### config.mk
export PLATFORM = asap7
export DESIGN_NAME = uart_rx_top
export DESIGN_NICKNAME = d
export VERILOG_FILES = /design/src/rtl/uart_pkg.sv /design/src/rtl/uart_rx_byte.sv /design/src/rtl/uart_rx_top.sv
export SDC_FILE = /design/constraint.sdc
export NUM_CORES = 1
export LEC_CHECK = 0
export ABC_CLOCK_PERIOD_IN_PS = 860
export BUFFER_PORTS_ARGS = -buffer_cell BUFx2_ASAP7_75t_R
export CORE_MARGIN = 0.75
export CORE_UTILIZATION = 60
export CORNER = WC
export CTS_BUF_LIST = BUFx16f_ASAP7_75t_R
export DETAILED_ROUTE_END_ITERATION = 12
export PLACE_DENSITY = 0.93
export SKIP_CTS_REPAIR_TIMING = 1
export SYNTH_ARGS = -nofsm -noshare
export SYNTH_HDL_FRONTEND = slang
export SYNTH_HIERARCHICAL = 1
export SYNTH_MINIMUM_KEEP_SIZE = 0
export SYNTH_SLANG_ARGS = --single-unit
### constraint.sdc
# times in ps, capacitances in fF
create_clock -name clk -period 860 [get_ports clk]
set_clock_uncertainty 15 [all_clocks]
set_input_delay 172 -clock clk [delete_from_list [all_inputs] [get_ports clk]]
set_output_delay 172 -clock clk [all_outputs]
set_load 1 [all_outputs]
### src/rtl/uart_pkg.sv
// Shared types and defaults for the UART receive path.
package uart_pkg;

  localparam int unsigned DEF_CLKS_PER_BIT = 10416;

  typedef enum logic [2:0] {
    IDLE      = 3'd0,
    START     = 3'd1,
    DATA      = 3'd2,
    STOP      = 3'd3,
    WAIT_IDLE = 3'd4
  } rx_state_t;

endpackage

### src/rtl/uart_rx_byte.sv
// Single-character UART receiver: line synchronizer, framing FSM and byte shifter.
module uart_rx_byte
  import uart_pkg::*;
#(
  parameter int unsigned CLKS_PER_BIT = DEF_CLKS_PER_BIT
) (
  input  logic       clk,
  input  logic       rst_n,
  input  logic       clr,
  input  logic       rxd,
  output logic [7:0] data,
  output logic       accept_c,
  output logic       ferr_c,
  output logic       busy
);

  localparam int unsigned CNT_W = $clog2(CLKS_PER_BIT) + 1;
  localparam logic [CNT_W-1:0] HALF_M1 = CNT_W'(CLKS_PER_BIT / 2 - 1);
  localparam logic [CNT_W-1:0] FULL_M1 = CNT_W'(CLKS_PER_BIT - 1);

  rx_state_t        state_q, state_d;
  logic [1:0]       sync_q;
  logic             rx_s, rx_prev_q, fall;
  logic [CNT_W-1:0] cnt_q, cnt_d;
  logic [2:0]       bit_q, bit_d;
  logic [7:0]       shift_q, shift_d;
  logic             at_half, at_full;

  // Two-flop synchronizer plus one history flop for falling-edge detection
  always_ff @(posedge clk or negedge rst_n) begin
    if (!rst_n) begin
      sync_q    <= 2'b11;
      rx_prev_q <= 1'b1;
    end else begin
      sync_q    <= {sync_q[0], rxd};
      rx_prev_q <= sync_q[1];
    end
  end

  assign rx_s    = sync_q[1];
  assign fall    = rx_prev_q & ~rx_s;
  assign at_half = (cnt_q == HALF_M1);
  assign at_full = (cnt_q == FULL_M1);

  always_ff @(posedge clk or negedge rst_n) begin
    if (!rst_n) state_q <= IDLE;
    else        state_q <= state_d;
  end

  always_comb begin
    state_d = state_q;
    unique case (state_q)
      IDLE:      if (fall) state_d = START;
      START:     if (at_half) state_d = rx_s ? IDLE : DATA;
      DATA:      if (at_full && (bit_q == 3'd7)) state_d = STOP;
      STOP:      if (at_full) state_d = rx_s ? IDLE : WAIT_IDLE;
      WAIT_IDLE: if (rx_s) state_d = IDLE;
      default:   state_d = IDLE;
    endcase
    if (clr) state_d = IDLE;
  end

  always_comb begin
    cnt_d    = cnt_q + CNT_W'(1);
    bit_d    = bit_q;
    shift_d  = shift_q;
    accept_c = 1'b0;
    ferr_c   = 1'b0;
    unique case (state_q)
      IDLE: begin
        cnt_d = '0;
        bit_d = '0;
      end
      START: if (at_half) cnt_d = '0;
      DATA: begin
        if (at_full) begin
          cnt_d   = '0;
          shift_d = {rx_s, shift_q[7:1]};
          bit_d   = 3'(bit_q + 3'd1);
        end
      end
      STOP: begin
        if (at_full) begin
          cnt_d    = '0;
          accept_c = rx_s;
          ferr_c   = ~rx_s;
        end
      end
      WAIT_IDLE: cnt_d = '0;
      default:   cnt_d = '0;
    endcase
    if (clr) begin
      cnt_d    = '0;
      bit_d    = '0;
      shift_d  = '0;
      accept_c = 1'b0;
      ferr_c   = 1'b0;
    end
  end

  always_ff @(posedge clk or negedge rst_n) begin
    if (!rst_n) begin
      cnt_q   <= '0;
      bit_q   <= '0;
      shift_q <= '0;
      busy    <= 1'b0;
    end else begin
      cnt_q   <= cnt_d;
      bit_q   <= bit_d;
      shift_q <= shift_d;
      busy    <= (state_d != IDLE);
    end
  end

  assign data = shift_q;

endmodule

### src/rtl/uart_rx_top.sv
// UART receiver that assembles CHAR_NR accepted chars into an MSB-first array.
module uart_rx_top
  import uart_pkg::*;
#(
  parameter int unsigned CHAR_NR      = 8,
  parameter int unsigned CLKS_PER_BIT = DEF_CLKS_PER_BIT
) (
  input  logic                 clk,
  input  logic                 rst_n,
  input  logic                 rxd_i,
  input  logic                 clr_i,
  output logic [7:0]           char_o,
  output logic                 char_valid_o,
  output logic                 frame_err_o,
  output logic                 busy_o,
  output logic [CHAR_NR*8-1:0] char_array_o,
  output logic                 char_array_valid_o
);

  localparam int unsigned IDX_W = (CHAR_NR > 1) ? $clog2(CHAR_NR) : 1;
  localparam logic [IDX_W-1:0] LAST_IDX = IDX_W'(CHAR_NR - 1);

  logic [7:0]           rx_data;
  logic                 rx_accept_c, rx_ferr_c;
  logic [IDX_W-1:0]     idx_q;
  logic [CHAR_NR*8-1:0] buf_q, buf_ins;

  uart_rx_byte #(
    .CLKS_PER_BIT(CLKS_PER_BIT)
  ) u_rx_byte (
    .clk      (clk),
    .rst_n    (rst_n),
    .clr      (clr_i),
    .rxd      (rxd_i),
    .data     (rx_data),
    .accept_c (rx_accept_c),
    .ferr_c   (rx_ferr_c),
    .busy     (busy_o)
  );

  // Char k lands in the k-th byte counted from the MSB end
  always_comb begin
    buf_ins = buf_q;
    for (int unsigned k = 0; k < CHAR_NR; k++) begin
      if (idx_q == IDX_W'(k)) buf_ins[(CHAR_NR-1-k)*8 +: 8] = rx_data;
    end
  end

  always_ff @(posedge clk or negedge rst_n) begin
    if (!rst_n) begin
      idx_q              <= '0;
      buf_q              <= '0;
      char_o             <= '0;
      char_valid_o       <= 1'b0;
      frame_err_o        <= 1'b0;
      char_array_o       <= '0;
      char_array_valid_o <= 1'b0;
    end else if (clr_i) begin
      idx_q              <= '0;
      buf_q              <= '0;
      char_o             <= '0;
      char_valid_o       <= 1'b0;
      frame_err_o        <= 1'b0;
      char_array_o       <= '0;
      char_array_valid_o <= 1'b0;
    end else begin
      char_valid_o       <= 1'b0;
      char_array_valid_o <= 1'b0;
      frame_err_o        <= rx_ferr_c;
      if (rx_accept_c) begin
        char_o       <= rx_data;
        char_valid_o <= 1'b1;
        buf_q        <= buf_ins;
        if (idx_q == LAST_IDX) begin
          char_array_o       <= buf_ins;
          char_array_valid_o <= 1'b1;
          idx_q              <= '0;
        end else begin
          idx_q <= idx_q + IDX_W'(1);
        end
      end
    end
  end

endmodule

Word-level counts from Yosys, hierarchy flattened
Cells that the tools add are included.

word-level totals
  bits in registers = 175
  input port bits = 4
  output and inout port bits = 76
  logic and storage cells = 95

cells by class
  add/subtract/negate cells = 3
  equal/unequal tests = 15
  mux-type cells = 48
  bitwise operators = 2
  reductions and logical operators = 13

operators with widths
  cell                                                                      number
  64-bit 2-to-1 mux                                                         5
  8-bit 2-to-1 mux                                                          13
  15-bit 2-to-1 mux                                                         3
  3-bit 2-to-1 mux                                                          12
  15-bit case mux with 2 select lines                                       1
  3-bit == test (second input constant)                                     6
  15-bit by 1-bit adder with 15-bit output (second input constant)          1
  15-bit by 13-bit == test with 1-bit output (second input constant)        1
  15-bit by 14-bit == test with 1-bit output (second input constant)        1
  3-bit case mux with 5 select lines                                        1
  3-bit by 2-bit == test with 1-bit output (second input constant)          4
  1-bit 2-to-1 mux                                                          11
  2-bit nonzero test                                                        4
  3-bit by 1-bit adder with 3-bit output (second input constant)            2
  3-bit by 1-bit == test with 1-bit output (second input constant)          2
  3-bit logical NOT                                                         2
  3-bit case mux with 2 select lines                                        1
  2-bit AND reduction                                                       3
  3-bit nonzero test                                                        2
  3-bit by 2-bit inequality test with 1-bit output (second input constant)  1
  2-bit 2-to-1 mux                                                          1
  2-bit OR reduction                                                        1
  1-bit AND                                                                 1
  1-bit logical AND                                                         1
  1-bit inverter                                                            1

Longest topological paths before layout
Gate-level depths: netlist of the first run.

  word-level depth = 6
  depth in mapped cells = 14

Hierarchy
The synthesis of the first run kept the hierarchy.

modules (own cells, without submodules)
  module        times used  cells an instance  area each (µm²)  seq. area each (µm²)
  uart_rx_top   1           636                100.223          50.797
  uart_rx_byte  1           167                24.976           12.510

Worst setup path after synthesis of the first run
Ideal clock, no wire load.

  kind = reg-to-reg
  start point = reg u_rx_byte.cnt_q[1]
  end point = reg buf_q[22]
  arrival time = 636.0 ps
  data required time = 812.0 ps
  setup slack = 176.0 ps
  cell stages (with the launch flop) = 14
  buffers on the path = 4
  period minus slack after synthesis = 684.0 ps
  cell sequence = DFFASRHQNx1 > OR4x1 > OR5x1 > OR3x1 > NOR2x1 > AND2x2 > BUFx6f > NAND2x1 > OR3x1 > BUFx3 > BUFx6f > NAND2x1 > OA211x2 > BUFx3

between the ends
  cells in the longest elaborated chain, start to end = 5

RTL lines
  element                                     line                 text
  start, declared                             uart_rx_byte.sv:24   logic [CNT_W-1:0] cnt_q, cnt_d;
  start signal, assigned                      uart_rx_byte.sv:108  cnt_q <= cnt_d;
  15-bit by 14-bit == test with 1-bit output  uart_rx_byte.sv:43   assign at_full = (cnt_q == FULL_M1);
  1-bit 2-to-1 mux                            uart_rx_byte.sv:83   if (at_full) begin
  1-bit 2-to-1 mux                            uart_rx_byte.sv:69   unique case (state_q)
  1-bit 2-to-1 mux                            uart_rx_byte.sv:92   if (clr) begin
  net rx_accept_c                             uart_rx_top.sv:24    logic rx_accept_c, rx_ferr_c;
  2-bit nonzero test (no source line)         n/a
  end signal, assigned                        uart_rx_top.sv:73    buf_q <= buf_ins;
  end, declared                               uart_rx_top.sv:26    logic [CHAR_NR*8-1:0] buf_q, buf_ins;

The timed path passes the listed nets, and every way through them passes these cells.
A chain may end at the register's enable or synchronous reset.

Worst setup path in the final report of the first run
  start point = reg u_rx_byte.cnt_q[0]
  end point = reg char_array_o[11]

between the ends
  cells in the longest elaborated chain, start to end = 6

RTL lines
  element                                     line                text
  15-bit by 14-bit == test with 1-bit output  uart_rx_byte.sv:43
  1-bit 2-to-1 mux                            uart_rx_byte.sv:83
  1-bit 2-to-1 mux                            uart_rx_byte.sv:69
  1-bit 2-to-1 mux                            uart_rx_byte.sv:92
  net rx_accept_c                             uart_rx_top.sv:24
  2-bit nonzero test (no source line)         n/a
  2-bit AND reduction (no source line)        n/a
  end signal, assigned                        uart_rx_top.sv:75   char_array_o <= buf_ins;
  end, declared                               uart_rx_top.sv:16   output logic [CHAR_NR*8-1:0] char_array_o,

The timed path passes the listed nets, and every way through them passes these cells.

==> metrics.md, run 1 <==
| Metric | Value |
|---|---|
| Async set-reset flop share out of synthesis | `100%` |
| Worst endpoint data arrival time | `773 ps` |
| Fin. Hold Viols | `0` |
| Main flop type after synthesis | `DFFASRHQNx1` |
| CP max-delay cell | `DFFASRHQNx1` |
| Die Wd | `15.9 um` |
| CP dominant cell by count | `OR4x1` |
| # IOs | `80` |
| Die height | `15.9 um` |
| Mean area per synthesized cell | `0.156 um2` |
| First-pass GRT wire length | `3320 um` |
| TNS Setup | `0 ps` |
| ANT nets after route | `0` |
| Min Tclk post-route | `748 ps` |
| Initial core utilization | `60.7%` |
| Drt drc | `0` |
| Placeable Area | `206 um2` |
| Die footprint | `254 um2` |
| Area delta synth->final | `7.13%` |
| CTS sink cnt | `167` |
| Vias in the first global route | `6801` |
| Final setup vio count | `0` |
| DR vias/cell | `7.04` |
| Leading area contributor after synthesis | `DFFASRHQNx1` |
| Routed wire per std cell | `1.95 um` |
| Worst-Margin Slew | `249 ps` |
| CTS tree | `built` |
| Worst-skew pair later-pin latency | `85 ps` |
| Max VDD drop | `0.00144 V` |
| Worst path bufs/invs | `2` |
| RSZ-0062 raised after global routing | `no` |
| Fin nets | `947` |
| Post-synth top cells | `167 x DFFASRHQNx1, 101 x INVx1, 94 x NAND2x1, 77 x OA211x2, 45 x BUFx3` |
| CTS root buf | `BUFx16f` |
| Post-Synthesis Cells | `803` |
| Drt total wl | `2070 um` |
| IO buf count | `79` |
| Ant. Diodes | `0` |
| Switching Fraction | `28.9%` |
| Post-synth cell types | `38` |
| Mapped Area | `125 um2` |
| Total CTS buffers | `17` |
| Share of post-route cells with drive strength above 1 | `31.0%` |
| Critical-path cell list | `OR4x1, OR5x1, OR3x1, NOR2x1, AND2x2, INVx5, OR4x1, BUFx2, AOI211x1` |
| Vias | `7469` |
| CP Class | `reg -> reg` |
| CP top delay family | `simple AND/OR/NAND/NOR gates` |
| Int Power | `211 uW` |
| Clk buf depth | `2` |
| #FFs+latches synth | `167` |
| Status | `complete, no violations` |
| Row Count | `53` |
| Relative slew margins | `22.3%` |
| Clk slew on worst S/H paths | `17 ps` |
| Final worst setup slack | `112 ps` |
| Seq/Total Area, Yosys | `50.6%` |
| DP HPWL | `1360 um` |
| Area contributors post-synth | `DFFASRHQNx1 51%, OA211x2 7.2%, NAND2x1 6.6%` |
| Total grt overflow | `0` |
| Sw Pwr | `86.3 uW` |
| Worst hold stages | `1` |
| Yosys top cell area share | `50.6%` |
| Yosys warning total | `33` |
| H-Tree Depth | `4` |
| Leakage | `1.48 uW` |
| Setup WS pre-CTS | `122 ps` |
| Most common cell in the netlist | `DFFASRHQNx1` |
| Seq pwr share | `33.3%` |
| Hold/Removal Path Class | `reg -> reg` |
| Clock group share of total power | `62.1%` |
| Critical Path Max Stage Delay | `127 ps` |
| Req. time, crit path | `885 ps` |
| CP Launch Type | `register` |
| DRT iter0 DRCs | `287` |
| GP Congestion | `0.540` |
| Pwr per Cell Area | `2230 nW/um2` |
| Fin. max-slew vios | `0` |
| Period utilization | `87.0%` |
| Detailed-router iteration count before antenna repair | `4` |
| Critical path endpoint category | `register` |
| Max Cap Viol | `0` |
| Comb power frac | `4.6%` |
| Fmax | `1.34 GHz` |
| Max FO, Critical Path | `24` |
| Gr usage total | `10.2%` |
| Worst path depth | `9` |
| Reg2Reg Depth | `9` |
| Pin count of the biggest net entering global routing | `85` |
## power by group through the flow
| stage | Combinational, uW | Sequential (uW) | Clock [uW] |
|---|---|---|---|
| after floorplan | 9.89 | 101 | 0 |
| after global placement | 13.3 | 101 | 0 |
| after detailed placement | 13.3 | 101 | 0 |
| after CTS | 13.4 | 99.5 | 186 |
| after global routing | 14.6 | 99.4 | 193 |
| final | 13.7 | 99.4 | 185 |
## kinds of logic after synthesis
kind of cell / share of synthesized area, %
AND/OR/NAND/NOR: 15.4
XOR/XNOR: 0.641
buffers and inverters: 15.3
AO/OA/AOI/OAI: 18.0
other: 0.0699
flip-flops: 50.6
## metal layers
layer	GRT usage [%]	up-vias	routed length, um
M4	3.44	67	269
M1	-	2683	-
M2	23.8	4148	668
M7	0	-	0
M5	2.44	0	44
M3	20.7	571	1080
M6	0	0	0
## through the flow
| stage | cells | hold slack, ps | area, um2 | util, % | power, uW |
|---|---|---|---|---|---|
| after CTS | 1061 | 48.3 | 134 | 65.0 | 299 |
| after global routing | 1061 | 49.6 | 134 | 65.0 | 307 |
| final | 1061 | 47.8 | 134 | 65.0 | 299 |
| after global placement | 1030 | 53.5 | 128 | 61.9 | 115 |
| after detailed placement | 1030 | 53.4 | 128 | 61.9 | 115 |
| after floorplan | 968 | 52.2 | 132 | - | 111 |
## worst register-to-register path: cells and delay by family, from the launching register on
family	cells	stage delay (ps)
flip-flops	1	127
AND/OR/NAND/NOR	6	386
buffers and inverters	2	133
AO/OA/AOI/OAI	1	42
## cells in the final DEF, fill, tap and decap left out, types with 3 or more instances in the layout
cell type / n
TIEHIx1: 167
OR3x1: 13
INVx5: 4
INVx3: 5
OA211x2: 77
OAI22x1: 7
OR4x1: 7
BUFx2: 80
OAI21x1: 8
OA21x2: 42
AOI21x1: 11
AO21x1: 3
OR2x2: 13
DFFASRHQNx1: 167
AND2x2: 25
INVx4: 3
NOR2x1: 21
AND3x1: 21
OR5x1: 5
INVx1: 100
AND4x1: 4
AO22x2: 9
INVx2: 7
XOR2x2: 3
AOI211x1: 25
NAND2x1: 94
BUFx16f: 17
## registers in the layout, summed over array words and instances (netlist names)
register,flops
char_array_o,64
buf_q,56
u_rx_byte/cnt_q,15
char_o,8
u_rx_byte/data,8
idx_q,3
u_rx_byte/bit_q,3
u_rx_byte/state_q,3
u_rx_byte/sync_q,2
char_array_valid_o,1
char_valid_o,1
frame_err_o,1
u_rx_byte/busy,1
u_rx_byte/rx_prev_q,1
## area by class of cell
cell class	count	area, um2
tie	167	7.30
multi-input combinational	400	42.7
clock buffer	17	5.45
inverter	105	4.77
fill	949	72.2
clock inverter	14	1.05
tap	106	3.09
timing repair buffer	85	6.47
sequential	167	63.3
## worst paths after layout
kind / from / to / slack [ps]
worst max-delay path: u_rx_byte/cnt_q[0] / char_array_o[11] / 112
worst min-delay path: u_rx_byte/sync_q[0] / u_rx_byte/sync_q[1] / 48
worst max register to register: u_rx_byte/cnt_q[0] / char_array_o[11] / 112
worst min register to register: u_rx_byte/sync_q[0] / u_rx_byte/sync_q[1] / 48
max in group asynchronous: rst_n / char_array_o[14] / 524
min in group asynchronous: rst_n / buf_q[61] / 93
(Power assumes the default switching activity.)
==> run 2, diff against run 1 <==
CORE_UTILIZATION = 30   (was 60)
PLACE_DENSITY = 0.5   (was 0.93)
==> run 2 against run 1 <==
Net effect:
- critical path depth down 1
- sequential share of layout area down 0.48 points
- die area grew 89%
- clock power barely moved
- worst hold slack better by 5.7 ps
- final cell count is 4.4% higher
- sequential power is essentially flat
- flip-flop and latch count stayed put
- largest cell class unchanged
- final area grew 1.0%
- non-clock buffer count rose by 4
- first-iteration DRC count grew 0.35%
==> metrics.md, run 2 (same netlist as run 1, synthesis figures left out) <==
| Metric | Value |
|---|---|
| Status | `complete, no violations` |
| Int Power | `209 uW (-0.67%)` |
| M3 wire length | `1140 um (+5.7%)` |
| Clock group share of total power | `61.9% (-0.2 points)` |
| Share of post-route cells with drive strength above 1 | `31.1% (+0.11 points)` |
| Initial core utilization | `30.3% (-30 points)` |
| TNS Setup | `0 ps (unchanged)` |
| Worst hold stages | `1 (unchanged)` |
| Layout Cells excl Fill | `1108 (+4.4%)` |
| Comb power frac | `4.6% (about the same)` |
| DRT iter0 DRCs | `288 (+0.35%)` |
| Die Wd | `21.9 um (+38%)` |
| Total CTS buffers | `17 (unchanged)` |
| Detailed-router iteration count before antenna repair | `3 (-1)` |
| Vias | `7355 (-1.5%)` |
| Pwr per Cell Area | `2190 nW/um2 (-1.6%)` |
| Die footprint | `481 um2 (+89%)` |
| RSZ-0062 raised after global routing | `no` |
| Worst-skew pair later-pin latency | `84 ps (-2 ps)` |
| Clk slew on worst S/H paths | `17 ps (about the same)` |
| Clk buf depth | `2 (unchanged)` |
| H-Tree Depth | `4 (unchanged)` |
| M4 wire length | `138 um (-49%)` |
| Biggest register | `char_array_o` |
| Leakage | `1.48 uW (+0.29%)` |
| DR vias/cell | `6.64 (-5.7%)` |
| Total grt overflow | `0 (unchanged)` |
| Fmax | `1.34 GHz (-0.10%)` |
| Top flop regs | `char_array_o (64), buf_q (56), u_rx_byte/cnt_q (15)` |
| Critical path endpoint category | `register` |
| Filler instances | `1965 (+110%)` |
| Min Tclk post-route | `749 ps (+0.748 ps)` |
| IO buf count | `79 (unchanged)` |
| Period utilization | `87.1% (about the same)` |
| Max Cap Viol | `0 (unchanged)` |
| Final setup vio count | `0 (unchanged)` |
| Tot Pwr | `297 uW (-0.58%)` |
| Relative slew margins | `24.3% (+2.0 points)` |
| Fin. max-slew vios | `0 (unchanged)` |
| ANT nets after route | `0 (unchanged)` |
| Ant. Diodes | `0 (unchanged)` |
| CP Launch Type | `register` |
| First-pass GRT wire length | `3680 um (+11%)` |
| Number of flip-flops in the largest register | `64 (unchanged)` |
| Hold/Removal Path Class | `reg -> reg` |
| CTS sink cnt | `167 (unchanged)` |
| CP Class | `reg -> reg` |
| Drt drc | `0 (unchanged)` |
| Reg2Reg Depth | `8 (-1)` |
| Fin. Hold Viols | `0 (unchanged)` |
| Gr usage total | `6.10% (-4.1 points)` |
| Vias in the first global route | `6552 (-3.7%)` |
| Seq pwr share | `33.5% (+0.2 points)` |
| Die height | `21.9 um (+38%)` |
| Max FO, Critical Path | `39 (+63%)` |
| Worst-Margin Slew | `242 ps (-6.55 ps)` |
| Inst Count DP | `1078 (+4.7%)` |
| Area delta synth->final | `8.22%` |
| Req. time, crit path | `891 ps (+6 ps)` |
| CTS root buf | `BUFx16f` |
| Switching Fraction | `29.0% (+0.056 points)` |
| GP Congestion | `0.533 (-1.3%)` |
| DP HPWL | `1530 um (+13%)` |
| M2 WL | `1040 um (+55%)` |
| Placeable Area | `413 um2 (+100%)` |
| # IOs | `80 (unchanged)` |
| Pin count of the biggest net entering global routing | `73 (-14%)` |
| CTS tree | `built` |
| Most frequent cells in the layout | `167 x DFFASRHQNx1, 167 x TIEHIx1, 101 x INVx1, 94 x NAND2x1, 82 x BUFx2` |
| Row Count | `75 (+42%)` |
| Sw Pwr | `86.0 uW (-0.39%)` |
| Drt total wl | `2370 um (+15%)` |
| Max VDD drop | `0.00147 V (+1.7%)` |
| Fin nets | `951 (+0.42%)` |
| Routed wire per std cell | `2.14 um (+10%)` |
| Worst endpoint data arrival time | `780 ps (+7 ps)` |
## run 2: metrics by stage
step                      hold slack (ps)  area [um2]  util (%)  setup WS, ps
after floorplan                      52.2         132         -           176
after global placement               53.0         129      31.3           130
after detailed placement             53.9         129      31.3           117
after CTS                            53.9         135      32.8           111
after global routing                 55.0         135      32.8          82.9
final                                53.5         135      32.8           111
## run 2: path summary, 6_finish.rpt
kind,startpoint,to,slack (ps)
worst min register to register,u_rx_byte/sync_q[0],u_rx_byte/sync_q[1],53
worst max-delay path,u_rx_byte/cnt_q[0],char_array_o[27],111
min in group asynchronous,rst_n,buf_q[17],94
worst max register to register,u_rx_byte/cnt_q[0],char_array_o[27],111
worst min-delay path,u_rx_byte/sync_q[0],u_rx_byte/sync_q[1],53
max in group asynchronous,rst_n,u_rx_byte/sync_q[1],532
## run 2: final cells by class
class | instances | area, um2 | area share [%]
clock buffers | 17 | 5.45 | 4.02
flip-flops and latches | 167 | 63.3 | 46.7
clock inverters | 13 | 0.846 | 0.624
tie cells | 167 | 7.30 | 5.39
multi-input cells | 400 | 42.7 | 31.5
inverters | 105 | 4.77 | 3.52
well taps | 150 | 4.37 | 3.23
repair buffers | 89 | 6.77 | 4.99
## run 2: routing by layer
layer | track usage, % | up-vias | share of wire [%]
M3 | 11.9 | 295 | 48
M4 | 1.80 | 65 | 5.8
M7 | 0 | - | 0
M5 | 1.63 | 0 | 2.3
M1 | - | 2690 | -
M2 | 14.6 | 4305 | 44
M6 | 0 | 0 | 0
## run 2: power by group through the flow
| stage | Combinational [uW] | Sequential (uW) | Clock [uW] |
|---|---|---|---|
| floorplan | 9.89 | 101 | 0 |
| global placement | 13.8 | 101 | 0 |
| detailed placement | 13.8 | 101 | 0 |
| CTS | 13.8 | 99.5 | 186 |
| global route | 15.0 | 99.3 | 192 |
| finish | 13.8 | 99.4 | 184 |
## run 2: worst max-delay path, cell delays in order (launching register included)
cell and delay [ps]:
DFFASRHQNx1 127, OR4x1 81, OR5x1 87, OR3x1 57, NOR2x1 21, AND2x2 59
AND4x2 109, BUFx6f 72, OA211x2 60
==> run 3, diff against run 2 <==
CORE_UTILIZATION = 48   (was 30)
PLACE_DENSITY = 0.7   (was 0.5)
==> run 3 against run 2 <==
Net effect:
- worst hold slack lost 4.1 ps
- global-route usage grew 2.5 points
- setup slack better by 3.4 ps
- final area down 0.54%
- sequential share of layout area up 0.25 points
- power up 2.8%
- flip-flop and latch count did not move
- via count grew 0.37%
- register-to-register slack improved by 3 ps
- fmax increased by 0.46%
- final cell count decreased by 3.0%
==> metrics.md, run 3 (same netlist as run 1, synthesis figures left out) <==
| Metric | Value |
|---|---|
| RSZ-0062 raised after global routing | `no` |
| H-Tree Depth | `4 (unchanged)` |
| CP Class | `reg -> reg` |
| Req. time, crit path | `883 ps (-8 ps)` |
| Area delta synth->final | `7.64%` |
| Share of post-route cells with drive strength above 1 | `31.1% (+0.033 points)` |
| Status | `complete, no violations` |
| GP Congestion | `0.564 (+5.8%)` |
| DP Area | `128 um2 (-0.90%)` |
| TNS Setup | `0 ps (unchanged)` |
| Worst-skew pair later-pin latency | `84 ps (about the same)` |
| Max Cap Viol | `0 (unchanged)` |
| CP Launch Type | `register` |
| Clk slew on worst S/H paths | `18 ps (about the same)` |
| Setup WS pre-CTS | `127 ps (+9.94 ps)` |
| Gr usage total | `8.59% (+2.5 points)` |
| CTS tree | `built` |
| CTS root buf | `BUFx16f` |
| First-pass GRT wire length | `3400 um (-7.8%)` |
| Reg2Reg Depth | `9 (+1)` |
| Most frequent cells in the layout | `167 x DFFASRHQNx1, 167 x TIEHIx1, 100 x INVx1, 94 x NAND2x1, 82 x BUFx2` |
| Detailed-router iteration count before antenna repair | `4 (+1)` |
| Hold/Removal Path Class | `reg -> reg` |
| Final core utilization | `52.6% (+20 points)` |
| Die Wd | `17.7 um (-20%)` |
| Clk buf depth | `2 (unchanged)` |
| DR vias/cell | `6.87 (+3.4%)` |
| Routed wire per std cell | `2.00 um (-6.9%)` |
| Fin. max-slew vios | `0 (unchanged)` |
| Crit. Startpoint | `u_rx_byte/cnt_q[0]` |
| Hold_sp | `u_rx_byte/sync_q[0]` |
| Pwr per Cell Area | `2260 nW/um2 (+3.4%)` |
| DP HPWL | `1350 um (-11%)` |
| Placeable Area | `256 um2 (-38%)` |
| IO buf count | `79 (unchanged)` |
| Vias in the first global route | `6628 (+1.2%)` |
| Leakage | `1.49 uW (+0.12%)` |
| Vias | `7382 (+0.37%)` |
| Worst endpoint data arrival time | `769 ps (-11 ps)` |
| Drt total wl | `2150 um (-9.6%)` |
| Worst hold stages | `1 (unchanged)` |
| Period utilization | `86.7% (-0.40 points)` |
| Multi-input gate area | `42.7 um2 (unchanged)` |
| Design area | `135 um2 (-0.54%)` |
| Max VDD drop | `0.00162 V (+10%)` |
| Fin. Hold Viols | `0 (unchanged)` |
| # IOs | `80 (unchanged)` |
| Final worst setup slack | `115 ps (+3.43 ps)` |
| Final setup vio count | `0 (unchanged)` |
| FF/Latch Area | `63.3 um2 (unchanged)` |
| Ant. Diodes | `0 (unchanged)` |
| Filler instances | `1338 (-32%)` |
| Worst-Margin Slew | `262 ps (+19.4 ps)` |
| Min Tclk post-route | `745 ps (-3.43 ps)` |
| Row Count | `59 (-21%)` |
| Pin count of the biggest net entering global routing | `91 (+25%)` |
| Total grt overflow | `0 (unchanged)` |
| Total CTS buffers | `17 (unchanged)` |
| DRT iter0 DRCs | `178 (-38%)` |
| Max FO, Critical Path | `25 (-36%)` |
| Relative slew margins | `18.3% (-6.1 points)` |
| Drt drc | `0 (unchanged)` |
| Biggest register | `char_array_o` |
| ANT nets after route | `0 (unchanged)` |
| Tot Pwr | `305 uW (+2.8%)` |
| Die footprint | `312 um2 (-35%)` |
| Top flop regs | `char_array_o (64), buf_q (56), u_rx_byte/cnt_q (15)` |
| Fmax | `1.34 GHz (+0.46%)` |
| Number of flip-flops in the largest register | `64 (unchanged)` |
| Initial core utilization | `48.8% (+19 points)` |
| Fin nets | `948 (-0.32%)` |
| Critical path endpoint category | `register` |
| Worst R2R Start | `u_rx_byte/cnt_q[0]` |
| CTS sink cnt | `167 (unchanged)` |
| Die height | `17.7 um (-20%)` |
[run 3: cell count changes in the layout (fill, tap and decap cells not counted), moves of 3 or more]
cell and change:
BUFx3 -3, INVx2 -5, INVx4 +4, INVx6 +3
[run 3: area by class of cell]
| class | instances | area share [%] |
|---|---|---|
| clock inverter | 15 | 0.952 |
| sequential | 167 | 47.0 |
| timing repair buffer | 86 | 4.85 |
| clock buffer | 17 | 4.05 |
| multi-input combinational | 400 | 31.7 |
| inverter | 105 | 3.54 |
| tie | 167 | 5.42 |
| tap | 118 | 2.55 |
[run 3: metal layers]
| layer | up-vias | GRT usage, % | routed length [um] |
|---|---|---|---|
| M1 | 2686 | - | - |
| M2 | 4206 | 21.3 | 837 |
| M3 | 425 | 16.7 | 1060 |
| M4 | 65 | 2.06 | 189 |
| M5 | 0 | 2.41 | 56 |
| M6 | 0 | 0 | 0 |
| M7 | - | 0 | 0 |
[run 3: per-stage QoR]
stage / hold WS, ps / instances
2_1_floorplan: 52.2 / 968
3_3_place_gp: 54.1 / 1043
3_5_place_dp: 53.9 / 1043
4_1_cts: 48.5 / 1075
5_1_grt: 51.8 / 1075
6_report: 49.3 / 1075
[run 3: path summary, 6_finish.rpt]
kind / to / slack [ps]
setup / recovery: char_array_o[40] / 115
hold / removal: u_rx_byte/sync_q[1] / 49
setup reg to reg: char_array_o[40] / 115
hold reg to reg: u_rx_byte/sync_q[1] / 49
max in group asynchronous: buf_q[32] / 538
min in group asynchronous: char_array_o[16] / 100
[run 3: critical path: stages (launching register included)]
cell         delay [ps]
DFFASRHQNx1         126
OR4x1                81
OR5x1                88
OR3x1                58
NOR2x1               22
AND2x2               59
INVx5                39
OR4x1                72
BUFx2                97
AOI211x1             36
[run 3: where the power goes]
group	switching (uW)	leakage [uW]	internal, uW
clock network	79.7	0.141	112
registers	0.358	0.301	98.7
logic	11.3	1.04	1.43
